The PDK used here is ASAP7 with modified .lib files: the timing, capacitance and power values were changed, while the .lef, .gds and wire RC files are unchanged. All results below are for the modified .lib, and differ from what the original PDK gives.

[src/rtl/enum_ctrl_pkg.sv]
// -----------------------------------------------------------------------------
// enum_ctrl_pkg
// Shared definitions for the enumeration job controller:
//   state_t     - controller FSM encoding (IDLE, START, COLLECT, EMIT)
//   MIN_INIT    - value the running minimum starts from for every job
//   idx_width() - width needed to hold a count 0..n (never less than 1)
// -----------------------------------------------------------------------------
package enum_ctrl_pkg;

   typedef enum logic [1:0] {
      IDLE    = 2'd0,
      START   = 2'd1,
      COLLECT = 2'd2,
      EMIT    = 2'd3
   } state_t;

   // Largest possible press count, so the first beat always replaces it.
   localparam logic [7:0] MIN_INIT = 8'hFF;

   // Width of a counter that must represent every value from 0 to n.
   function automatic int idx_width(input int n);
      if (n <= 1) begin
         return 1;
      end
      return $clog2(n + 1);
   endfunction

endpackage

[src/rtl/axi_stream_if.sv]
// -----------------------------------------------------------------------------
// axi_stream_if
// Minimal AXI-Stream bundle: tvalid/tready handshake, tdata, tlast.
//   transmitter - drives tvalid/tdata/tlast, samples tready
//   receiver    - samples tvalid/tdata/tlast, drives tready
// -----------------------------------------------------------------------------
interface axi_stream_if #(
   parameter int DATA_WIDTH = 8
) ();
   logic                  tvalid;
   logic                  tready;
   logic [DATA_WIDTH-1:0] tdata;
   logic                  tlast;

   modport transmitter (output tvalid, output tdata, output tlast, input tready);
   modport receiver    (input tvalid, input tdata, input tlast, output tready);
endinterface

[src/rtl/enum_job_controller.sv]
// -----------------------------------------------------------------------------
// enum_job_controller
// Accepts one matrix job at a time, hands its configuration to an external
// solution enumerator, tracks the minimum press count over the returned
// solution stream and emits that minimum as a one-beat result.
//
// Ports
//   clk, rst_n                  clock, synchronous active-low reset
//   job_valid/job_ready         job descriptor handshake
//   job_rows/job_cols/job_rref  offered job configuration
//   enum_rows/enum_cols/enum_rref  configuration held for the enumerator
//   enum_start                  one-cycle start pulse to the enumerator
//   sol_stream                  solution stream (tdata = press count)
//   res_tvalid/res_tready/res_tdata  per-job minimum result
//   total                       saturating sum of all emitted minima
//   jobs_done                   wrapping count of accepted results
// -----------------------------------------------------------------------------
module enum_job_controller
   import enum_ctrl_pkg::*;
#(
   parameter  int MAX_ROWS   = 4,
   parameter  int MAX_COLS   = 7,
   parameter  int SUM_W      = 16,
   localparam int MAX_ROWS_W = idx_width(MAX_ROWS),
   localparam int MAX_COLS_W = idx_width(MAX_COLS)
) (
   input  logic                  clk,
   input  logic                  rst_n,

   input  logic                  job_valid,
   output logic                  job_ready,
   input  logic [MAX_ROWS_W-1:0] job_rows,
   input  logic [MAX_COLS_W-1:0] job_cols,
   input  logic [MAX_COLS-1:0]   job_rref [MAX_ROWS],

   output logic [MAX_ROWS_W-1:0] enum_rows,
   output logic [MAX_COLS_W-1:0] enum_cols,
   output logic [MAX_COLS-1:0]   enum_rref [MAX_ROWS],
   output logic                  enum_start,

   axi_stream_if.receiver        sol_stream,

   output logic                  res_tvalid,
   input  logic                  res_tready,
   output logic [7:0]            res_tdata,

   output logic [SUM_W-1:0]      total,
   output logic [15:0]           jobs_done
);

   // Adder is wide enough for both the total and an 8-bit minimum, plus carry,
   // so the saturation test also works when SUM_W is narrower than 8.
   localparam int              ACC_W   = ((SUM_W > 8) ? SUM_W : 8) + 1;
   localparam logic [ACC_W-1:0] SAT_MAX = (ACC_W'(1) << SUM_W) - ACC_W'(1);

   state_t                  state_reg;
   state_t                  state_next;
   logic [7:0]              min_reg;
   logic [7:0]              res_data_reg;
   logic [SUM_W-1:0]        total_reg;
   logic [15:0]             jobs_done_reg;
   logic [MAX_ROWS_W-1:0]   rows_reg;
   logic [MAX_COLS_W-1:0]   cols_reg;
   logic [MAX_COLS-1:0]     rref_reg [MAX_ROWS];

   logic                    job_fire;
   logic                    beat_fire;
   logic                    res_fire;
   logic [7:0]              beat_min;
   logic [ACC_W-1:0]        acc_sum;
   logic [SUM_W-1:0]        total_sat;

   // Handshake-facing outputs are gated by rst_n so nothing is offered or
   // accepted while reset is held.
   assign job_ready         = rst_n && (state_reg == IDLE);
   assign sol_stream.tready = rst_n && (state_reg == COLLECT);
   assign enum_start        = rst_n && (state_reg == START);
   assign res_tvalid        = rst_n && (state_reg == EMIT);
   assign res_tdata         = res_data_reg;

   assign job_fire  = job_valid && job_ready;
   assign beat_fire = sol_stream.tvalid && sol_stream.tready;
   assign res_fire  = res_tvalid && res_tready;

   // The tlast beat takes part in the minimum like any other beat.
   assign beat_min  = (sol_stream.tdata < min_reg) ? sol_stream.tdata : min_reg;

   always_comb begin
      acc_sum   = ACC_W'(total_reg) + ACC_W'(res_data_reg);
      total_sat = (acc_sum > SAT_MAX) ? {SUM_W{1'b1}} : acc_sum[SUM_W-1:0];
   end

   always_comb begin
      state_next = state_reg;
      case (state_reg)
         IDLE:    if (job_fire) state_next = START;
         START:   state_next = COLLECT;
         COLLECT: if (beat_fire && sol_stream.tlast) state_next = EMIT;
         EMIT:    if (res_fire) state_next = IDLE;
         default: state_next = IDLE;
      endcase
   end

   always_ff @(posedge clk) begin
      if (!rst_n) begin
         state_reg     <= IDLE;
         min_reg       <= MIN_INIT;
         res_data_reg  <= 8'd0;
         total_reg     <= '0;
         jobs_done_reg <= 16'd0;
         rows_reg      <= '0;
         cols_reg      <= '0;
      end else begin
         state_reg <= state_next;

         if (job_fire) begin
            rows_reg <= job_rows;
            cols_reg <= job_cols;
         end

         if (state_reg == START) begin
            min_reg <= MIN_INIT;
         end else if (beat_fire) begin
            min_reg <= beat_min;
            // Capture the final minimum directly so the result is valid in
            // the very next cycle without reading min_reg a second time.
            if (sol_stream.tlast) begin
               res_data_reg <= beat_min;
            end
         end

         if (res_fire) begin
            total_reg     <= total_sat;
            jobs_done_reg <= jobs_done_reg + 16'd1;
         end
      end
   end

   // Only job_fire loads the matrix, and job_fire is possible only in IDLE,
   // so the configuration is frozen for the lifetime of each job.
   generate
      for (genvar gi = 0; gi < MAX_ROWS; gi++) begin : g_rref_row
         always_ff @(posedge clk) begin
            if (!rst_n) begin
               rref_reg[gi] <= '0;
            end else if (job_fire) begin
               rref_reg[gi] <= job_rref[gi];
            end
         end
         assign enum_rref[gi] = rref_reg[gi];
      end
   endgenerate

   assign enum_rows = rows_reg;
   assign enum_cols = cols_reg;
   assign total     = total_reg;
   assign jobs_done = jobs_done_reg;

endmodule
[src/flat_wrapper.sv]
// flat-port wrapper written by rule: the top's interface ports become plain ports
module enum_job_controller_flat import enum_ctrl_pkg::*;
#(
   parameter  int MAX_ROWS   = 4,
   parameter  int MAX_COLS   = 7,
   parameter  int SUM_W      = 16,
   localparam int MAX_ROWS_W = idx_width(MAX_ROWS),
   localparam int MAX_COLS_W = idx_width(MAX_COLS)
)
  (clk, rst_n, job_valid, job_ready, job_rows, job_cols, job_rref, enum_rows, enum_cols, enum_rref, enum_start, res_tvalid, res_tready, res_tdata, total, jobs_done, sol_stream_tvalid, sol_stream_tdata, sol_stream_tlast, sol_stream_tready);
  axi_stream_if sol_stream_i ();
  input  logic clk;
  input  logic rst_n;
  input  logic job_valid;
  output logic job_ready;
  input  logic [MAX_ROWS_W-1:0] job_rows;
  input  logic [MAX_COLS_W-1:0] job_cols;
  input  logic [MAX_COLS-1:0] job_rref[MAX_ROWS];
  output logic [MAX_ROWS_W-1:0] enum_rows;
  output logic [MAX_COLS_W-1:0] enum_cols;
  output logic [MAX_COLS-1:0] enum_rref[MAX_ROWS];
  output logic enum_start;
  output logic res_tvalid;
  input  logic res_tready;
  output logic [7:0] res_tdata;
  output logic [SUM_W-1:0] total;
  output logic [15:0] jobs_done;
  input wire logic [$bits(sol_stream_i.tvalid)-1:0] sol_stream_tvalid;
  input wire logic [$bits(sol_stream_i.tdata)-1:0] sol_stream_tdata;
  input wire logic [$bits(sol_stream_i.tlast)-1:0] sol_stream_tlast;
  output wire logic [$bits(sol_stream_i.tready)-1:0] sol_stream_tready;
  assign sol_stream_i.tvalid = sol_stream_tvalid;
  assign sol_stream_i.tdata = sol_stream_tdata;
  assign sol_stream_i.tlast = sol_stream_tlast;
  assign sol_stream_tready = sol_stream_i.tready;
  enum_job_controller #(.MAX_ROWS(MAX_ROWS), .MAX_COLS(MAX_COLS), .SUM_W(SUM_W)) u_core (.clk(clk), .rst_n(rst_n), .job_valid(job_valid), .job_ready(job_ready), .job_rows(job_rows), .job_cols(job_cols), .job_rref(job_rref), .enum_rows(enum_rows), .enum_cols(enum_cols), .enum_rref(enum_rref), .enum_start(enum_start), .sol_stream(sol_stream_i), .res_tvalid(res_tvalid), .res_tready(res_tready), .res_tdata(res_tdata), .total(total), .jobs_done(jobs_done));
endmodule
[config.mk]
export PLATFORM = asap7
export DESIGN_NAME = enum_job_controller_flat
export DESIGN_NICKNAME = d
export VERILOG_FILES = /design/src/rtl/enum_ctrl_pkg.sv /design/src/rtl/axi_stream_if.sv /design/src/rtl/enum_job_controller.sv /design/src/flat_wrapper.sv
export SDC_FILE = /design/constraint.sdc
export NUM_CORES = 1
export LEC_CHECK = 0
export BC_NLDM_LIB_FILES = /design/modified/asap7sc7p5t_AO_RVT_FF_nldm_211120.lib /design/modified/asap7sc7p5t_INVBUF_RVT_FF_nldm_220122.lib /design/modified/asap7sc7p5t_OA_RVT_FF_nldm_211120.lib /design/modified/asap7sc7p5t_SIMPLE_RVT_FF_nldm_211120.lib /design/modified/asap7sc7p5t_SEQ_RVT_FF_nldm_220123.lib
export BUFFER_PORTS_ARGS = -buffer_cell BUFx2_ASAP7_75t_R
export CAP_MARGIN = 20
export CORE_MARGIN = 1.5
export CORE_UTILIZATION = 24
export CORNER = BC
export CTS_CLUSTER_DIAMETER = 5
export DETAILED_ROUTE_END_ITERATION = 12
export GPL_TIMING_DRIVEN = 0
export MAX_ROUTING_LAYER = M5
export SLEW_MARGIN = 20
export SYNTH_ARGS = -nofsm -noshare
export SYNTH_HDL_FRONTEND = slang
export SYNTH_SLANG_ARGS = --single-unit
[constraint.sdc]
# times in ps, capacitances in fF
create_clock -name clk -period 255 [get_ports clk]
set_input_delay 25.5 -clock clk [delete_from_list [all_inputs] [get_ports clk]]
set_output_delay 25.5 -clock clk [all_outputs]
set_load 10 [all_outputs]
[asap7_excerpts/config.mk]
# Some lines of asap7/config.mk
# The design's config.mk overrides what is set with ?=.
export DONT_USE_CELLS          = *x1p*_ASAP7* *xp*_ASAP7*
export DONT_USE_CELLS          += SDF* ICG*
export IO_PLACER_H             ?= M4
export IO_PLACER_V             ?= M5
export PLACE_DENSITY ?= 0.60
export MIN_ROUTING_LAYER       ?= M2
export MIN_CLK_ROUTING_LAYER   ?= M4
export MAX_ROUTING_LAYER       ?= M7
[asap7_excerpts/tech.lef]
# Some lines of asap7/lef/asap7_tech_1x_201209.lef
LAYER M1
  TYPE ROUTING ;
  DIRECTION VERTICAL ;
  PITCH 0.036 ;
  WIDTH 0.018 ;
END M1
LAYER M2
  TYPE ROUTING ;
  DIRECTION HORIZONTAL ;
  WIDTH 0.018 ;
  PITCH 0.045 0.036 ;
END M2
LAYER M3
  TYPE ROUTING ;
  DIRECTION VERTICAL ;
  PITCH 0.036 ;
  WIDTH 0.018 ;
END M3
LAYER M4
  TYPE ROUTING ;
  DIRECTION HORIZONTAL ;
  PITCH 0.048 ;
  WIDTH 0.024 ;
END M4
LAYER M5
  TYPE ROUTING ;
  DIRECTION VERTICAL ;
  PITCH 0.048 ;
  WIDTH 0.024 ;
END M5
LAYER M6
  TYPE ROUTING ;
  DIRECTION HORIZONTAL ;
  PITCH 0.064 ;
  WIDTH 0.032 ;
END M6
LAYER M7
  TYPE ROUTING ;
  DIRECTION VERTICAL ;
  PITCH 0.064 ;
  WIDTH 0.032 ;
  TYPE ROUTING ;
  DIRECTION VERTICAL ;
END M7
# Some lines of asap7/lef/asap7sc7p5t_28_R_1x_220121a.lef
SITE asap7sc7p5t
  CLASS CORE ;
  SIZE 0.054 BY 0.270 ;
END asap7sc7p5t
[asap7_excerpts/setRC.tcl]
# Some lines of asap7/setRC.tcl
# Resistance in kohm and capacitance in fF, per um of wire. Final timing uses extracted values instead.
set_layer_rc -layer M2 -resistance 4.62311E-02 -capacitance 1.84542E-01
set_layer_rc -layer M3 -resistance 3.63251E-02 -capacitance 1.53955E-01
set_layer_rc -layer M4 -resistance 2.03083E-02 -capacitance 1.89434E-01
set_layer_rc -layer M5 -resistance 1.93005E-02 -capacitance 1.71593E-01
set_layer_rc -layer M6 -resistance 1.18619E-02 -capacitance 1.76146E-01
set_layer_rc -layer M7 -resistance 1.25311E-02 -capacitance 1.47030E-01
set_wire_rc -signal -resistance 3.23151E-02 -capacitance 1.73323E-01
set_wire_rc -clock -resistance 5.13971E-02 -capacitance 1.44549E-01
[asap7_excerpts/modified/cells.lib]
/* modified .lib (not the original values) */
/* Excerpt of the modified library that the flow read. Cells: for some kinds of gate, the type with
   the most instances after synthesis (run 1). It also covers part of the worst setup path after
   layout (run 1). Delay tables are given for some arcs of that path, cut to the rows and columns
   near its slews and loads. Further tables are examples, with their first few index points only.
   All files have the units and conditions of the first. Everything else is left out. */
/* /design/modified/asap7sc7p5t_AO_RVT_FF_nldm_211120.lib (modified) */
library (asap7sc7p5t_AO_RVT_FF_nldm_211120) {
  delay_model : table_lookup;
  capacitive_load_unit (1,ff);
  leakage_power_unit : "1pW";
  time_unit : "1ps";
  voltage_unit : "1V";
  nom_voltage : 0.77;
  lu_table_template (delay_template_7x7_x1) {
    variable_1 : input_net_transition;
    variable_2 : total_output_net_capacitance;
  }
  power_lut_template (power_template_7x7_x1) {
    variable_1 : input_transition_time;
    variable_2 : total_output_net_capacitance;
  }
  cell (AO21x1_ASAP7_75t_R) {
    area : 0.08748;
    leakage_power () {
      value : 66.4322;
    }
    pin (Y) {
      direction : output;
      function : "(A1 * A2) + (B)";
      timing () {
        related_pin : "A1";
        timing_sense : positive_unate;
        timing_type : combinational;
        cell_rise (delay_template_7x7_x1) {
          index_1 ("5, 10");
          index_2 ("0.72, 1.44");
          values ( \
            "11.9363, 14.1383", \
            "12.7862, 14.9918" \
          );
        }
      }
      internal_power () {
        related_pin : "B";
        when : "(!A1 * !A2)";
        rise_power (power_template_7x7_x1) {
          index_1 ("5, 10, 20");
          index_2 ("0.72, 1.44");
          values ( \
            "0.109615, 0.114772", \
            "0.104352, 0.108596", \
            "0.10127, 0.105117" \
          );
        }
      }
    }
    pin (A1) {
      direction : input;
      capacitance : 0.899012;
    }
    pin (A2) {
      direction : input;
      capacitance : 0.919551;
    }
    pin (B) {
      direction : input;
      capacitance : 0.919971;
    }
  }
}
/* /design/modified/asap7sc7p5t_INVBUF_RVT_FF_nldm_220122.lib (modified) */
library (asap7sc7p5t_INVBUF_RVT_FF_nldm_211120) {
  lu_table_template (delay_template_7x7_x1) {
    variable_1 : input_net_transition;
    variable_2 : total_output_net_capacitance;
  }
  cell (BUFx2_ASAP7_75t_R) {
    area : 0.0729;
    leakage_power () {
      value : 80.8901;
    }
    pin (Y) {
      direction : output;
      function : "A";
    }
    pin (A) {
      direction : input;
      capacitance : 0.68091;
    }
  }
  cell (BUFx3_ASAP7_75t_R) {
    area : 0.08748;
    pin (Y) {
      direction : output;
      function : "A";
      timing () {
        related_pin : "A";
        timing_sense : positive_unate;
        timing_type : combinational;
        cell_fall (delay_template_7x7_x1) {
          index_1 ("5, 10, 20, 40");
          index_2 ("5.76, 11.52");
          values ( \
            "17.8223, 23.0038", \
            "19.5592, 24.7428", \
            "22.8917, 28.0891", \
            "28.1109, 33.4106" \
          );
        }
      }
    }
    pin (A) {
      direction : input;
      capacitance : 0.818345;
    }
  }
  cell (INVx1_ASAP7_75t_R) {
    area : 0.04374;
    leakage_power () {
      value : 25.1145;
    }
    pin (Y) {
      direction : output;
      function : "!A";
      timing () {
        related_pin : "A";
        timing_sense : negative_unate;
        timing_type : combinational;
        cell_rise (delay_template_7x7_x1) {
          index_1 ("5, 10");
          index_2 ("0.72, 1.44, 2.88");
          values ( \
            "3.7066, 5.11599, 7.87579", \
            "4.76141, 6.31614, 9.0635" \
          );
        }
      }
    }
    pin (A) {
      direction : input;
      capacitance : 0.875156;
    }
  }
}
/* /design/modified/asap7sc7p5t_OA_RVT_FF_nldm_211120.lib (modified) */
library (asap7sc7p5t_OA_RVT_FF_nldm_211120) {
  lu_table_template (delay_template_7x7_x1) {
    variable_1 : input_net_transition;
    variable_2 : total_output_net_capacitance;
  }
  cell (OA211x2_ASAP7_75t_R) {
    area : 0.11664;
    leakage_power () {
      value : 98.883;
    }
    pin (Y) {
      direction : output;
      function : "(A1 * B * C) + (A2 * B * C)";
      timing () {
        related_pin : "A1";
        timing_sense : positive_unate;
        timing_type : combinational;
        cell_rise (delay_template_7x7_x1) {
          index_1 ("5, 10, 20");
          index_2 ("1.44, 2.88, 5.76");
          values ( \
            "15.1, 17.3499, 21.0659", \
            "16.2074, 18.3826, 22.1165", \
            "18.3394, 20.5675, 24.2873" \
          );
        }
      }
    }
    pin (A1) {
      direction : input;
      capacitance : 0.790102;
    }
    pin (A2) {
      direction : input;
      capacitance : 0.832812;
    }
    pin (B) {
      direction : input;
      capacitance : 0.638045;
    }
    pin (C) {
      direction : input;
      capacitance : 0.653001;
    }
  }
}
/* /design/modified/asap7sc7p5t_SIMPLE_RVT_FF_nldm_211120.lib (modified) */
library (asap7sc7p5t_SIMPLE_RVT_FF_nldm_250407) {
  lu_table_template (delay_template_7x7) {
    variable_1 : input_net_transition;
    variable_2 : total_output_net_capacitance;
  }
  power_lut_template (power_template_7x7) {
    variable_1 : input_transition_time;
    variable_2 : total_output_net_capacitance;
  }
  cell (AND2x2_ASAP7_75t_R) {
    area : 0.08748;
    pin (Y) {
      direction : output;
      function : "(A * B)";
      timing () {
        related_pin : "B";
        timing_sense : positive_unate;
        timing_type : combinational;
        cell_rise (delay_template_7x7) {
          index_1 ("5, 10");
          index_2 ("1.44, 2.88");
          values ( \
            "16.4444, 19.2823", \
            "18.0884, 20.9139" \
          );
        }
      }
    }
    pin (A) {
      direction : input;
      capacitance : 0.639046;
    }
    pin (B) {
      direction : input;
      capacitance : 0.652022;
    }
  }
  cell (AND3x1_ASAP7_75t_R) {
    area : 0.08748;
    cell_leakage_power : 37.3997;
    leakage_power () {
      value : 37.3997;
    }
    pin (Y) {
      direction : output;
      function : "(A * B * C)";
      internal_power () {
        related_pin : "C";
        rise_power (power_template_7x7) {
          index_1 ("5, 10, 20");
          index_2 ("0.72, 1.44");
          values ( \
            "0.37661, 0.386837", \
            "0.365505, 0.375622", \
            "0.355202, 0.36182" \
          );
        }
      }
    }
    pin (A) {
      direction : input;
      capacitance : 0.738254;
    }
    pin (B) {
      direction : input;
      capacitance : 0.692065;
    }
    pin (C) {
      direction : input;
      capacitance : 0.729321;
    }
  }
  cell (MAJx2_ASAP7_75t_R) {
    area : 0.13122;
    cell_leakage_power : 79.4298;
    leakage_power () {
      value : 79.4298;
    }
    pin (Y) {
      direction : output;
      function : "(A * B) + (A * C) + (B * C)";
      timing () {
        related_pin : "A";
        timing_sense : positive_unate;
        timing_type : combinational;
        cell_rise (delay_template_7x7) {
          index_1 ("5, 10, 20");
          index_2 ("1.44, 2.88, 5.76");
          values ( \
            "17.5831, 20.3034, 24.9571", \
            "19.1113, 21.8274, 26.4698", \
            "22.1342, 24.8423, 29.4738" \
          );
        }
      }
    }
    pin (A) {
      direction : input;
      capacitance : 0.732699;
    }
    pin (B) {
      direction : input;
      capacitance : 1.38828;
    }
    pin (C) {
      direction : input;
      capacitance : 1.19554;
    }
  }
  cell (NAND2x1_ASAP7_75t_R) {
    area : 0.08748;
    cell_leakage_power : 38.7021;
    leakage_power () {
      value : 38.7021;
    }
    pin (Y) {
      direction : output;
      function : "(!A) + (!B)";
      timing () {
        related_pin : "A";
        timing_sense : negative_unate;
        timing_type : combinational;
        cell_rise (delay_template_7x7) {
          index_1 ("5, 10");
          index_2 ("0.72, 1.44");
          values ( \
            "9.61613, 12.0989", \
            "11.6485, 14.1462" \
          );
        }
      }
    }
    pin (A) {
      direction : input;
      capacitance : 1.43504;
    }
    pin (B) {
      direction : input;
      capacitance : 1.43713;
    }
  }
  cell (NOR2x1_ASAP7_75t_R) {
    area : 0.08748;
    cell_leakage_power : 24.7714;
    leakage_power () {
      value : 24.7714;
    }
    pin (Y) {
      direction : output;
      function : "(!A * !B)";
      timing () {
        related_pin : "A";
        timing_sense : negative_unate;
        timing_type : combinational;
        cell_rise (delay_template_7x7) {
          index_1 ("5, 10");
          index_2 ("0.72, 1.44");
          values ( \
            "7.41358, 9.47765", \
            "8.74522, 10.8752" \
          );
        }
      }
    }
    pin (A) {
      direction : input;
      capacitance : 1.18749;
    }
    pin (B) {
      direction : input;
      capacitance : 1.20357;
    }
  }
  cell (OR3x1_ASAP7_75t_R) {
    area : 0.08748;
    cell_leakage_power : 45.1402;
    leakage_power () {
      value : 45.1402;
    }
    pin (Y) {
      direction : output;
      function : "(A) + (B) + (C)";
    }
    pin (A) {
      direction : input;
      capacitance : 0.751749;
    }
    pin (B) {
      direction : input;
      capacitance : 0.705165;
    }
    pin (C) {
      direction : input;
      capacitance : 0.743208;
    }
  }
  cell (OR4x1_ASAP7_75t_R) {
    area : 0.10206;
    pin (Y) {
      direction : output;
      function : "(A) + (B) + (C) + (D)";
      timing () {
        related_pin : "D";
        timing_sense : positive_unate;
        timing_type : combinational;
        cell_fall (delay_template_7x7) {
          index_1 ("10, 20, 40");
          index_2 ("1.44, 2.88");
          values ( \
            "24.4843, 28.434", \
            "25.7562, 29.7057", \
            "27.8039, 31.8104" \
          );
        }
      }
    }
    pin (A) {
      direction : input;
      capacitance : 0.755469;
    }
    pin (B) {
      direction : input;
      capacitance : 0.705692;
    }
    pin (C) {
      direction : input;
      capacitance : 0.704184;
    }
    pin (D) {
      direction : input;
      capacitance : 0.725009;
    }
  }
  cell (XNOR2x2_ASAP7_75t_R) {
    area : 0.16038;
    cell_leakage_power : 83.3571;
    leakage_power () {
      value : 83.3571;
    }
    pin (Y) {
      direction : output;
      function : "(A * B) + (!A * !B)";
      timing () {
        related_pin : "B";
        timing_sense : non_unate;
        timing_type : combinational;
        cell_rise (delay_template_7x7) {
          index_1 ("5, 10, 20");
          index_2 ("1.44, 2.88, 5.76");
          values ( \
            "20.0776, 22.328, 26.3493", \
            "21.5305, 23.774, 27.8002", \
            "24.1385, 26.3805, 30.4098" \
          );
        }
      }
    }
    pin (A) {
      direction : input;
      capacitance : 1.66665;
    }
    pin (B) {
      direction : input;
      capacitance : 1.56208;
    }
  }
}
/* /design/modified/asap7sc7p5t_SEQ_RVT_FF_nldm_220123.lib (modified) */
library (asap7sc7p5t_SEQ_RVT_FF_nldm_220123) {
  lu_table_template (delay_template_7x7) {
    variable_1 : input_net_transition;
    variable_2 : total_output_net_capacitance;
  }
  power_lut_template (passive_power_template_7x1) {
    variable_1 : input_transition_time;
  }
  cell (DFFHQNx1_ASAP7_75t_R) {
    area : 0.2916;
    leakage_power () {
      value : 81.3769;
    }
    pin (QN) {
      direction : output;
      function : "IQN";
    }
    pin (CLK) {
      direction : input;
      capacitance : 0.605532;
      internal_power () {
        when : "(!D * !QN)";
        fall_power (passive_power_template_7x1) {
          index_1 ("5, 10, 20");
          values ( \
            "0.832129, 0.825412, 0.819434" \
          );
        }
      }
    }
    pin (D) {
      direction : input;
      capacitance : 0.720766;
    }
    ff (IQN,IQNN) {
      clocked_on : "CLK";
      next_state : "!D";
    }
  }
  cell (DFFHQNx2_ASAP7_75t_R) {
    area : 0.30618;
    pin (QN) {
      direction : output;
      function : "IQN";
      timing () {
        related_pin : "CLK";
        timing_sense : non_unate;
        timing_type : rising_edge;
        cell_fall (delay_template_7x7) {
          index_1 ("10, 20, 40");
          index_2 ("1.44, 2.88");
          values ( \
            "45.1846, 49.6357", \
            "48.1649, 52.6152", \
            "52.4761, 56.9227" \
          );
        }
      }
    }
    pin (CLK) {
      direction : input;
      capacitance : 0.605472;
    }
    pin (D) {
      direction : input;
      capacitance : 0.721001;
    }
    ff (IQN,IQNN) {
      clocked_on : "CLK";
      next_state : "!D";
    }
  }
}
The following results are with the modified .lib, not the original.
After elaboration in Yosys (flattened, before gate mapping) --
Memories as Yosys holds them, arrays and structs flattened. Index checks and enable logic that the tools add are counted.
Word-level totals: output and inout port bits 78, memories kept 1, flip-flop bits (word level) 56, memory bits (writable) 28, input port bits 48, logic and storage cells 50
Operators by class: order comparisons 2, reductions and logical operators 12, mux-type cells 14, eq/ne operators 6, bitwise operators 6, add/subtract/negate cells 2
Memory list:
- u_core.rref_reg | words 4, width 7, read ports 4, clocked after Yosys merged registers in 0, write ports 4, RTL line enum_job_controller.sv:64 | logic [MAX_COLS-1:0] rref_reg [MAX_ROWS];
Operators with widths (count):
- 2-to-1 mux 7 bit | 4
- adder 16 x 8 -> 17 bit | 1
- > comparator 17 x 16 -> 1 bit (second input constant) | 1
- adder 16 x 1 -> 16 bit (second input constant) | 1
- 2-to-1 mux 16 bit | 1
- logical AND 1 bit | 8
- less-than comparator 8 bit | 1
- 2-to-1 mux 8 bit | 1
- case mux 2 bit (4 select lines) | 1
- 2-to-1 mux 2 bit | 3
- AND reduction 3 bit | 2
- equality test 2 bit (second input constant) | 2
- 2-to-1 mux 1 bit | 4
- != test 2 x 1 -> 1 bit (second input constant) | 2
- bitwise OR 1 bit | 4
- equality test 2 x 1 -> 1 bit (second input constant) | 1
- logical NOT 2 bit | 1
- != test 2 bit (second input constant) | 1
- inverter 1 bit | 2
- OR reduction 2 bit | 1

Longest topological paths before layout --
Gate-level depths: netlist (run 1).
depth after elaboration 7, depth in mapped cells 10, gate-level depth less buffers 9

Worst setup path before layout (run 1) --
No wires, ideal clock.
path type reg-to-reg, start point reg u_core.state_reg[1], end point reg u_core.jobs_done_reg[10] (netlist: u_core.jobs_done[10]), path buffers 3, arrival time 245.1 ps, path slack -6.5 ps, stages on the path, launching flop included 10, library setup time 16.4 ps, clock period less this slack 261.5 ps, data required time 238.6 ps, cells stage by stage DFFHQNx1 > OR4x1 > BUFx6f > OR5x1 > BUFx3 > OR5x1 > BUFx6f > OR3x1 > XNOR2x1 > AND2x4
On the way: word-level cells in the longest chain between the ends 3
Ends and longest elaborated chain:
- start, declared | RTL line enum_job_controller.sv:56 | state_t state_reg;
- start signal, assigned | RTL line enum_job_controller.sv:114 | state_reg <= state_next;
- equality test 2 bit | RTL line enum_job_controller.sv:78 | assign res_tvalid = rst_n && (state_reg == EMIT);
- logical AND 1 bit | RTL line enum_job_controller.sv:78
- logical AND 1 bit | RTL line enum_job_controller.sv:83 | assign res_fire = res_tvalid && res_tready;
- end signal, assigned | RTL line enum_job_controller.sv:134 | jobs_done_reg <= jobs_done_reg + 16'd1;
- end, declared | RTL line enum_job_controller.sv:61 | logic [15:0] jobs_done_reg;
No other way between the ends. A chain may end at the register's enable or synchronous reset.

Worst setup path after layout (run 1) --
start point reg u_core.state_reg[1], end point reg u_core.jobs_done_reg[15] (netlist: u_core.jobs_done[15])
The elaborated chain is that of the path after synthesis.

Cells and area after synthesis (run 1), for the excerpt's cell types --
Instances and area:
- DFFHQNx1 | count 84, area 24.494 µm²
- INVx1 | count 80, area 3.499 µm²
- AND3x1 | count 61, area 5.336 µm²
- AO21x1 | count 56, area 4.899 µm²
- BUFx2 | count 30, area 2.187 µm²
- NOR2x1 | count 19, area 1.662 µm²
- OR3x1 | count 19, area 1.662 µm²
- OA211x2 | count 17, area 1.983 µm²
- NAND2x1 | count 17, area 1.487 µm²
- OR4x1 | count 15, area 1.531 µm²
- AND2x2 | count 13, area 1.137 µm²
- XNOR2x2 | count 12, area 1.925 µm²
- MAJx2 | count 7, area 0.919 µm²
- BUFx3 | count 1, area 0.087 µm²
- other types (22) | count 65, area 8.325 µm²
- all cells | count 496, area 61.134 µm²

Slew, load and delay along the final worst setup path (run 1) --
With extracted wires. A load is pins plus wire; the timer also models wire resistance, so a delay can differ from the table's value at that load.
Start of the path: path type reg-to-reg, clock arrival at the launching flip-flop 55.0 ps
Arcs:
- DFFHQNx2 | pins CLK to QN, edge in and out rise to fall, input wire delay 0.0 ps, input slew 24.2 ps, fanout 2, load capacitance 1.66 fF, cell delay 49.7 ps
- OR4x1 | pins D to Y, edge in and out fall to fall, input wire delay 0.1 ps, input slew 18.2 ps, fanout 1, load capacitance 1.64 fF, cell delay 26.0 ps
- BUFx6f | pins A to Y, edge in and out fall to fall, input wire delay 0.1 ps, input slew 12.5 ps, fanout 10, load capacitance 9.56 fF, cell delay 18.2 ps
- OR5x1 | pins E to Y, edge in and out fall to fall, input wire delay 1.9 ps, input slew 14.9 ps, fanout 1, load capacitance 0.86 fF, cell delay 28.3 ps
- BUFx3 | pins A to Y, edge in and out fall to fall, input wire delay 0.1 ps, input slew 10.2 ps, fanout 6, load capacitance 6.67 fF, cell delay 20.0 ps
- OR4x1 | pins B to Y, edge in and out fall to fall, input wire delay 0.9 ps, input slew 16.5 ps, fanout 4, load capacitance 4.12 fF, cell delay 30.8 ps
- OR4x1 | pins D to Y, edge in and out fall to fall, input wire delay 0.7 ps, input slew 24.1 ps, fanout 2, load capacitance 2.35 fF, cell delay 28.5 ps
- XNOR2x2 | pins B to Y, edge in and out fall to rise, input wire delay 0.3 ps, input slew 16.1 ps, fanout 1, load capacitance 0.74 fF, cell delay 22.0 ps
- AND2x2 | pins B to Y, edge in and out rise to rise, input wire delay 0.1 ps, input slew 6.8 ps, fanout 1, load capacitance 0.75 fF, cell delay 15.7 ps
At the end point: arrival time 298.4 ps, data required time 302.8 ps, path slack 4.4 ps

The following results are with the modified .lib, not the original.
==> qor.txt, run 1 <==
Status: finished clean
RSZ-0062 raised after global routing: true
Logic pwr share: 0.189
Clk pwr share: 0.290
Cell family with most CP delay: simple AND/OR/NAND/NOR gates
CTS tree: done
1st-iter DRT viols: 115
Initial Utilization: 0.2451
Die width: 18.96 um
Max Freq: 3.991 GHz
Slew @ Worst Pin: 65.60 ps
Max-Cap Viols: 0
Residual DRC count: 0
Site Rows: 58
Routed vias: 4950
Slowest CP cell: DFFHQNx2
Fin crit share: 0.9826
Diode count: 0
Worst VDD drop: 3.683 mV
Critical Path Fanout Max: 10
Worst setup margin: 4.450 ps
Drt total wl: 1530 um
Reg clk slew, reported paths: 24 ps
Die Area: 359.5 um^2
Worst path most repeated cell: OR4x1
I/O Buffers: 122
Max transition margin: 0.7950
Cell count along the critical path: 8
R2r endpoint: u_core.jobs_done[15]
Placed inst area: 73.44 um^2
Fillers: 1201
CP bufs+invs: 2
CTS max path bufs: 2
Vias in the first global route: 4697
Worst reg2reg path depth: 8
Endpoints failing setup: 0
Slowest stage delay, CP: 50 ps
Switch share: 0.3145
Sequential area share after synthesis: 0.4007
Share of total power in sequential cells: 0.521
Cell Pwr Density: 14220 mW/mm^2
Proportion of layout cells with a drive suffix above 1: 0.4755
Crit path arrival time: 298 ps
Pre-Repair DR Iteration Count: 4
Max reg flops: 28
Total negative slack: 0 ps
Hold Fails Final Rpt: 0
Root Driver: BUFx4
Vias/cell: 5.971
Worst r2r src: u_core.state_reg[1]
Synth Instances: 496
Clock skew: 4.291 ps
Req. time, crit path: 303 ps
Area Overhead vs Synth: 32.60%
First-pass GRT wire length: 2333 um
Worst hold path type: primary input to register
Ys flop type: DFFHQNx1
Async set-reset flop share out of synthesis: 0
Total design power: 1.152 mW
Final GP Congestion: 0.5679
Crit path time final: 250.6 ps
Crit path to: u_core.jobs_done[15]
Cell-internal power: 0.7900 mW
Syn_nets: 545
Slew Limit Fails: 0
Critical Path Source: u_core.state_reg[1]
Mapped Area: 61.13 um^2
Setup crit start kind: register
Total gr overflow: 0
Net switching power: 0.3624 mW
Tot GR Track Use: 0.06604
Dpl cells: 734
Total CTS buffers: 9
Skew-Pair Late Insertion Delay: 56 ps
Final Util: 0.3250
Clock Sink Count: 84
Final hold slack: 3.260 ps
CP Cell Sequence: OR4x1, BUFx6f, OR5x1, BUFx3, OR4x1, OR4x1, XNOR2x2, AND2x2
CP endpoint kind: register
DP HPWL: 1154 um
Post-DR wirelength/cell: 1.846 um
Top Ports: 126
Final nets: 758
Die H: 18.96 um
Yosys cell types: 36
P_leak: 37.82 nW
Largest net degree at the start of global routing: 15
H-tree depth: 3
Core area: 249.5 um^2
Synthesis warning total: 1
Pre-CTS setup slack: -12.21 ps
Number of synthesized register bits: 84
Final instance area: 81.06 um^2
Final Non-Filler Cells: 829
Average size of a mapped cell: 0.1233 um^2
Reg2Reg Setup Slack: 4 ps
Antenna viol nets, final: 0
Critical path class: register to register
## worst min path at each step
stage	slack, ps	depth (start not counted)	endpoint	startpoint
final	3	3	u_core.min_reg[4]	sol_stream_tdata[4]
after global routing	0.1	3	u_core.min_reg[4]	sol_stream_tdata[4]
after CTS	0.6	3	u_core.min_reg[4]	sol_stream_tdata[4]
after detailed placement	42	2	u_core.rref_reg[0][4]	job_rref[25]
after global placement	41	2	u_core.rref_reg[0][6]	job_rref[27]
after floorplan	24	2	u_core.total[15]	rst_n
## layer usage
| metal | global-route usage | routed length (um) | vias up |
|---|---|---|---|
| M7 | - | 0 | - |
| M6 | - | 0 | 0 |
| M5 | 0.01984 | 80 | 0 |
| M4 | 0.02314 | 130 | 81 |
| M3 | 0.09288 | 671 | 252 |
| M2 | 0.1139 | 648 | 2546 |
| M1 | - | - | 2071 |
## power groups by stage
stage,clock (mW),combinational [mW],sequential [mW]
global placement,0,0.193,0.624
finish,0.334,0.218,0.600
floorplan,0,0.142,0.623
detailed placement,0,0.192,0.624
global route,0.355,0.227,0.601
CTS,0.343,0.220,0.600
## cell families (layout without fill, tap and decap cells)
group,after synthesis,in the layout,share of synthesized area
and+or+nand+nor,161,161,0.2378
buffers and inverters,114,331,0.1004
AOI/OAI and AO/OA,108,108,0.1875
DFF,84,84,0.4007
xor gates and xnor gates,21,21,0.05533
adders and majority gates,8,8,0.01836
## layout make-up
type,instances,area [um^2],share of cell area
Inverter,81,3.572,0.04406
Sequential cell,84,24.54,0.3027
Timing Repair Buffer,203,14.89,0.1836
Buffer,32,2.493,0.03076
Tap cell,116,3.383,0.04173
Clock inverter,5,0.3937,0.004856
Clock buffer,10,1.239,0.01529
Multi-Input combinational cell,298,30.56,0.3770
## layout by cell type, fill, tap and decap left out, drive strengths merged, types with 2 or more instances in the layout
master,synthesis,layout
AND2,14,14
BUF,33,245
OR2,11,11
AO21,56,56
OA31,2,2
OA211,17,17
AOI21,5,5
OA21,9,9
OR4,15,15
DFFHQN,84,84
NOR2,19,19
OR5,3,3
OA22,2,2
AND3,61,61
XNOR2,13,13
NAND2,17,17
OAI21,9,9
OR3,19,19
MAJ,7,7
XOR2,8,8
OA222,2,2
INV,81,86
## Yosys cell counts, types with 3 or more instances
cell | number | share of area
OA21x2 | 9 | 0.015
OR5x1 | 3 | 0.0057
DFFHQNx1 | 84 | 0.40
AND2x2 | 13 | 0.019
NOR2x1 | 19 | 0.027
OR2x2 | 11 | 0.016
AOI21x1 | 5 | 0.0095
OAI21x1 | 9 | 0.017
OR4x1 | 15 | 0.025
OR3x1 | 19 | 0.027
BUFx2 | 30 | 0.036
MAJx2 | 7 | 0.015
OA211x2 | 17 | 0.032
NAND2x1 | 17 | 0.024
INVx1 | 80 | 0.057
AND3x1 | 61 | 0.087
XNOR2x2 | 12 | 0.031
XOR2x2 | 8 | 0.021
AO21x1 | 56 | 0.080
## what timing repair did
| action | CTS | global route |
|---|---|---|
| pin swaps | 1 | 2 |
| setup buffers | 3 | 3 |
| endpoints found under the setup margin | 9 | 6 |
| endpoints found under the hold margin | 43 | 0 |
| resized for setup | 2 | 1 |
| cloned | 0 | 0 |
| hold buffers | 75 | 0 |
## worst min-delay path, cell delays in order
cell    delay, ps
BUFx2          16
AND3x1         14
OR3x1          17
Note: power is estimated with default switching activity, not from simulation.
==> inputs of run 2 (changes only) <==
- CORE_MARGIN: 1.5 -> 1.2
The following results are with the modified .lib, not the original.
==> run 2 against run 1 <==
Clock skew up 0.38 ps. Sequential cell count stayed put. Maximum frequency up 0.53%. Design area is essentially flat. Global-route usage up 0.37 points. Sequential share of layout area is essentially flat. First-iteration DRC count is 10% lower. Via count up 0.30%. Non-clock buffer count grew 2. Combinational power about the same. Critical endpoint unchanged. Largest power group unchanged.
==> qor.txt, run 2 (synthesis gave the netlist of run 1 again) <==
Reg2Reg Setup Slack: 6 ps (about the same)
Final Util: 0.3258 (+0.0008120)
Total negative slack: 0 ps (unchanged)
Worst reg2reg path depth: 8 (unchanged)
RSZ-0062 raised after global routing: false
Die Area: 337.1 um^2 (-6.2%)
Slew Limit Fails: 0 (unchanged)
Max-Cap Viols: 0 (unchanged)
Clock skew: 4.669 ps (+0.3774 ps)
Final hold slack: 3.201 ps (-0.05916 ps)
Vias in the first global route: 4690 (-0.15%)
Total gr overflow: 0 (unchanged)
Max transition margin: 0.7858 (-0.009208)
Tot GR Track Use: 0.06972 (+0.003682)
Top Ports: 126 (unchanged)
I/O Buffers: 122 (unchanged)
Pre-CTS setup slack: -12.37 ps (-0.1620 ps)
Worst r2r src: u_core.state_reg[1]
Die H: 18.36 um (-3.2%)
Total CTS buffers: 9 (unchanged)
Dpl cells: 734 (unchanged)
Die width: 18.36 um (-3.2%)
Final nets: 760 (+0.26%)
P_leak: 37.95 nW (+0.36%)
Hold depth: 3 (unchanged)
Req. time, crit path: 302 ps (about the same)
CTS max path bufs: 2 (unchanged)
CP endpoint kind: register
H-tree depth: 3 (unchanged)
DP HPWL: 1122 um (-2.8%)
Worst setup margin: 5.764 ps (+1.314 ps)
Proportion of layout cells with a drive suffix above 1: 0.4769 (+0.001467)
Largest net degree at the start of global routing: 14 (-1)
Post-DR wirelength/cell: 1.792 um (-2.9%)
Pre-Repair DR Iteration Count: 4 (unchanged)
Final instance area: 80.99 um^2 (about the same)
Area Overhead vs Synth: 32.48% (about the same)
Slew @ Worst Pin: 68.54 ps (+2.946 ps)
Site Rows: 58 (unchanged)
Routed vias: 4965 (+0.30%)
Cell Pwr Density: 13840 mW/mm^2 (-2.7%)
Clock Sink Count: 84 (unchanged)
Placed inst area: 73.44 um^2 (unchanged)
Setup crit start kind: register
Max reg flops: 28 (unchanged)
Total design power: 1.121 mW (-2.7%)
Final GP Congestion: 0.5622 (-1.0%)
First-pass GRT wire length: 2323 um (-0.43%)
Most frequent cells in the layout: BUFx2 (228), INVx1 (80), DFFHQNx1 (80)
Worst VDD drop: 3.889 mV (+5.6%)
Final Non-Filler Cells: 831 (+0.24%)
Hold Fails Final Rpt: 0 (unchanged)
Antenna viol nets, final: 0 (unchanged)
Crit path arrival time: 296 ps (-2 ps)
Initial Utilization: 0.2459 (+0.0008339)
Max Freq: 4.012 GHz (+0.53%)
Crit path time final: 249.2 ps (-1.314 ps)
Hold Startpoint: sol_stream_tdata[4]
Vias/cell: 5.975 (about the same)
Root Driver: BUFx4
Core area: 248.6 um^2 (-0.34%)
Critical Path Source: u_core.state_reg[1]
Worst hold path type: primary input to register
Fin crit share: 0.9774 (-0.005154)
R2r endpoint: u_core.jobs_done[15]
Critical Path Fanout Max: 10 (unchanged)
CTS tree: done
Diode count: 0 (unchanged)
1st-iter DRT viols: 103 (-10%)
Residual DRC count: 0 (unchanged)
Reg clk slew, reported paths: 25 ps (about the same)
Status: finished clean
Skew-Pair Late Insertion Delay: 55 ps (about the same)
Endpoints failing setup: 0 (unchanged)
Critical path class: register to register
Most common cell after layout, fill and taps aside: BUFx2
Drt total wl: 1489 um (-2.7%)
Crit path to: u_core.jobs_done[15]
-- run 2: worst min-delay path by stage --
stage	to	slack, ps
floorplan	u_core.total[15]	24
global placement	u_core.rref_reg[0][13]	41
detailed placement	u_core.rref_reg[0][12]	42
CTS	u_core.min_reg[4]	0.6
global route	u_core.min_reg[4]	1
finish	u_core.min_reg[4]	3
-- run 2: metal layers --
layer | up-vias | global-route usage | wire length, um
M7 | - | - | 0
M6 | 0 | - | 0
M5 | 0 | 0.01676 | 61
M4 | 70 | 0.02510 | 133
M3 | 243 | 0.09799 | 651
M2 | 2578 | 0.1238 | 642
M1 | 2074 | - | -
-- run 2: power breakdown --
part           switching [mW]  leakage, nW  total (mW)  internal, mW
combinational           0.141         29.7       0.218        0.0777
sequential            0.00848         7.35       0.600         0.592
clock                   0.200        0.937       0.302         0.102
-- run 2: cell type report --
class	count	area [um^2]
Timing Repair Buffer	205	15.06
Multi-Input combinational cell	298	30.50
Fill cell	1207	167.6
Tap cell	116	3.383
Sequential cell	84	24.55
Clock buffer	12	1.181
Inverter	81	3.572
Clock inverter	3	0.2479
Buffer	32	2.493
-- run 2: worst max-delay path: stages (launching register included) --
cell and delay (ps):
DFFHQNx2 50, OR4x1 26, BUFx6f 18, OR5x1 29, BUFx3 20, OR4x1 31
OR4x1 28, XNOR2x2 22, AND2x2 16
-- run 2: timing repair --
item / in CTS / in global routing
hold buffers: 75 / 0
hold endpoints to repair: 42 / 0
gates resized for setup: 3 / 0
pin swaps: 1 / 4
setup buffers: 5 / 3
setup endpoints to repair: 10 / 3
==> inputs of run 3 (changes only) <==
- SETUP_SLACK_MARGIN: default -> 30.0
- clock period: 255 -> 200 ps (I/O delays scaled with it)
The following results are with the modified .lib, not the original.
==> run 3 against run 2 <==
The flow now finishes with violations (negative setup slack). Utilization is 7.7 points higher. Sequential cell count stayed put. Cell count is 16% higher. Sequential power is 28% higher. Die area stayed put. Clock power is 48% higher. Largest power group unchanged.
==> qor.txt, run 3 (synthesis gave the netlist of run 1 again) <==
Final Non-Filler Cells: 962 (+16%)
Pre-Repair DR Iteration Count: 3 (-1)
Post-DR wirelength/cell: 1.800 um (+0.48%)
DP HPWL: 1139 um (+1.5%)
CTS tree: done
Worst setup margin: -42.90 ps (-48.66 ps)
Placed inst area: 75.00 um^2 (+2.1%)
Cell Pwr Density: 15410 mW/mm^2 (+11%)
RSZ-0062 raised after global routing: true
CTS max path bufs: 2 (unchanged)
Residual DRC count: 0 (unchanged)
H-tree depth: 3 (unchanged)
Final nets: 890 (+17%)
Critical Path Fanout Max: 8 (-2)
Core area: 248.6 um^2 (unchanged)
Vias/cell: 5.845 (-2.2%)
Crit path to: u_core.total[7]
Critical path class: register to register
Area Overhead vs Synth: 63.80%
Most frequent cells in the layout: BUFx2 (206), BUFx3 (86), BUFx6f (68)
Max Freq: 4.117 GHz (+2.6%)
Setup crit start kind: register
Reg2Reg Setup Slack: -43 ps (-49 ps)
Vias in the first global route: 5339 (+14%)
Diode count: 0 (unchanged)
Fillers: 1187 (-1.7%)
Root Driver: BUFx4
Max-Cap Viols: 0 (unchanged)
Most common cell after layout, fill and taps aside: BUFx2
Failing checks: negative setup slack
Clock Sink Count: 84 (unchanged)
Total gr overflow: 0 (unchanged)
1st-iter DRT viols: 91 (-12%)
Site Rows: 58 (unchanged)
Worst VDD drop: 4.508 mV (+16%)
Hold Fails Final Rpt: 0 (unchanged)
Proportion of layout cells with a drive suffix above 1: 0.6324 (+0.1555)
Clock skew: 3.710 ps (-0.9585 ps)
Worst hold path type: primary input to register
Max transition margin: 0.8118 (+0.02602)
CP endpoint kind: register
Final GP Congestion: 0.5659 (+0.66%)
Drt total wl: 1732 um (+16%)
Crit path arrival time: 287 ps (-9 ps)
Crit path time final: 242.9 ps (-6.338 ps)
Status: finished, violations left
Top Ports: 126 (unchanged)
Antenna viol nets, final: 0 (unchanged)
Fin crit share: 1.214 (+0.2371)
Dpl cells: 734 (unchanged)
Die Area: 337.1 um^2 (unchanged)
Largest net degree at the start of global routing: 15 (+1)
I/O Buffers: 122 (unchanged)
Final instance area: 100.1 um^2 (+24%)
Skew-Pair Late Insertion Delay: 55 ps (about the same)
Initial Utilization: 0.2459 (unchanged)
Worst reg2reg path depth: 10 (+2)
P_leak: 65.05 nW (+71%)
Slew Limit Fails: 0 (unchanged)
Tot GR Track Use: 0.07952 (+0.009797)
Req. time, crit path: 244 ps (-58 ps)
Endpoints failing setup: 81 (+81)
Critical Path Source: u_core.total[0]
Slew @ Worst Pin: 60.22 ps (-8.327 ps)
Max reg flops: 28 (unchanged)
Die width: 18.36 um (unchanged)
Routed vias: 5623 (+13%)
First-pass GRT wire length: 2660 um (+15%)
Total CTS buffers: 9 (unchanged)
Die H: 18.36 um (unchanged)
Worst r2r src: u_core.total[0]
R2r endpoint: u_core.total[7]
Reg clk slew, reported paths: 24 ps (about the same)
==> run 3: changes by cell type in the layout (fill, tap and decap cells not counted), sizes merged <==
cell / delta
BUF: +130
INV: +1
==> run 3: layer usage <==
metal	GRT usage	vias to the layer above	wire length, um
M3	0.1158	243	794
M7	-	-	0
M1	-	2335	-
M5	0.02514	0	100
M2	0.1423	2943	747
M4	0.01620	102	90
M6	-	0	0
==> run 3: worst min path at each step <==
stage	cells past startpoint	startpoint	to
after floorplan	2	rst_n	u_core.total[15]
after global placement	2	job_rref[1]	u_core.rref_reg[1][8]
after detailed placement	2	job_rref[17]	u_core.rref_reg[0][10]
after CTS	3	rst_n	u_core.total[15]
after global routing	4	job_rref[3]	u_core.rref_reg[1][10]
final	4	rst_n	u_core.total[15]
==> run 3: stage by stage <==
stage	setup WS (ps)	hold slack, ps	TNS [ps]	total power, mW	util
detailed placement	-62.10	36.11	-1478	1.049	0.3017
floorplan	-52.42	18.95	-1133	0.9841	-
finish	-42.90	1.807	-1524	1.543	0.4028
global placement	-61.80	35.95	-1491	1.049	0.3017
global route	-49.03	0.2608	-1979	1.585	0.4028
CTS	-39.74	-15.57	-1339	1.542	0.3858
==> run 3: cell type report <==
cell class	instances	area, um^2	area share
Inverter	81	4.126	0.04121
Buffer	33	3.660	0.03655
Clock buffer	12	1.429	0.01427
Timing Repair Buffer	334	30.68	0.3063
Multi-Input combinational cell	298	31.68	0.3164
Tap cell	116	3.383	0.03378
Clock inverter	4	0.3208	0.003203
Sequential cell	84	24.86	0.2483
==> run 3: worst max-delay path, cell delays in order, from the launching register on <==
cell	delay, ps
DFFHQNx2	52
OR2x2	18
FAx1	22
INVx1	9
MAJx2	21
MAJx2	23
OA21x2	23
OR2x2	17
BUFx6f	16
AND3x1	17
AOI221x1	12
==> run 3: timing repair <==
action	CTS	global route
pin swaps	70	26
hold buffers	103	4
hold endpoints to repair	52	5
gates cloned	5	0
setup buffers	74	26
endpoints found under the setup margin	116	123
gates resized for setup	178	48
==> run 3: report_power, final <==
group | internal (mW) | switching (mW) | total, mW
registers | 0.755 | 0.0107 | 0.766
logic | 0.135 | 0.196 | 0.331
clock network | 0.168 | 0.278 | 0.446
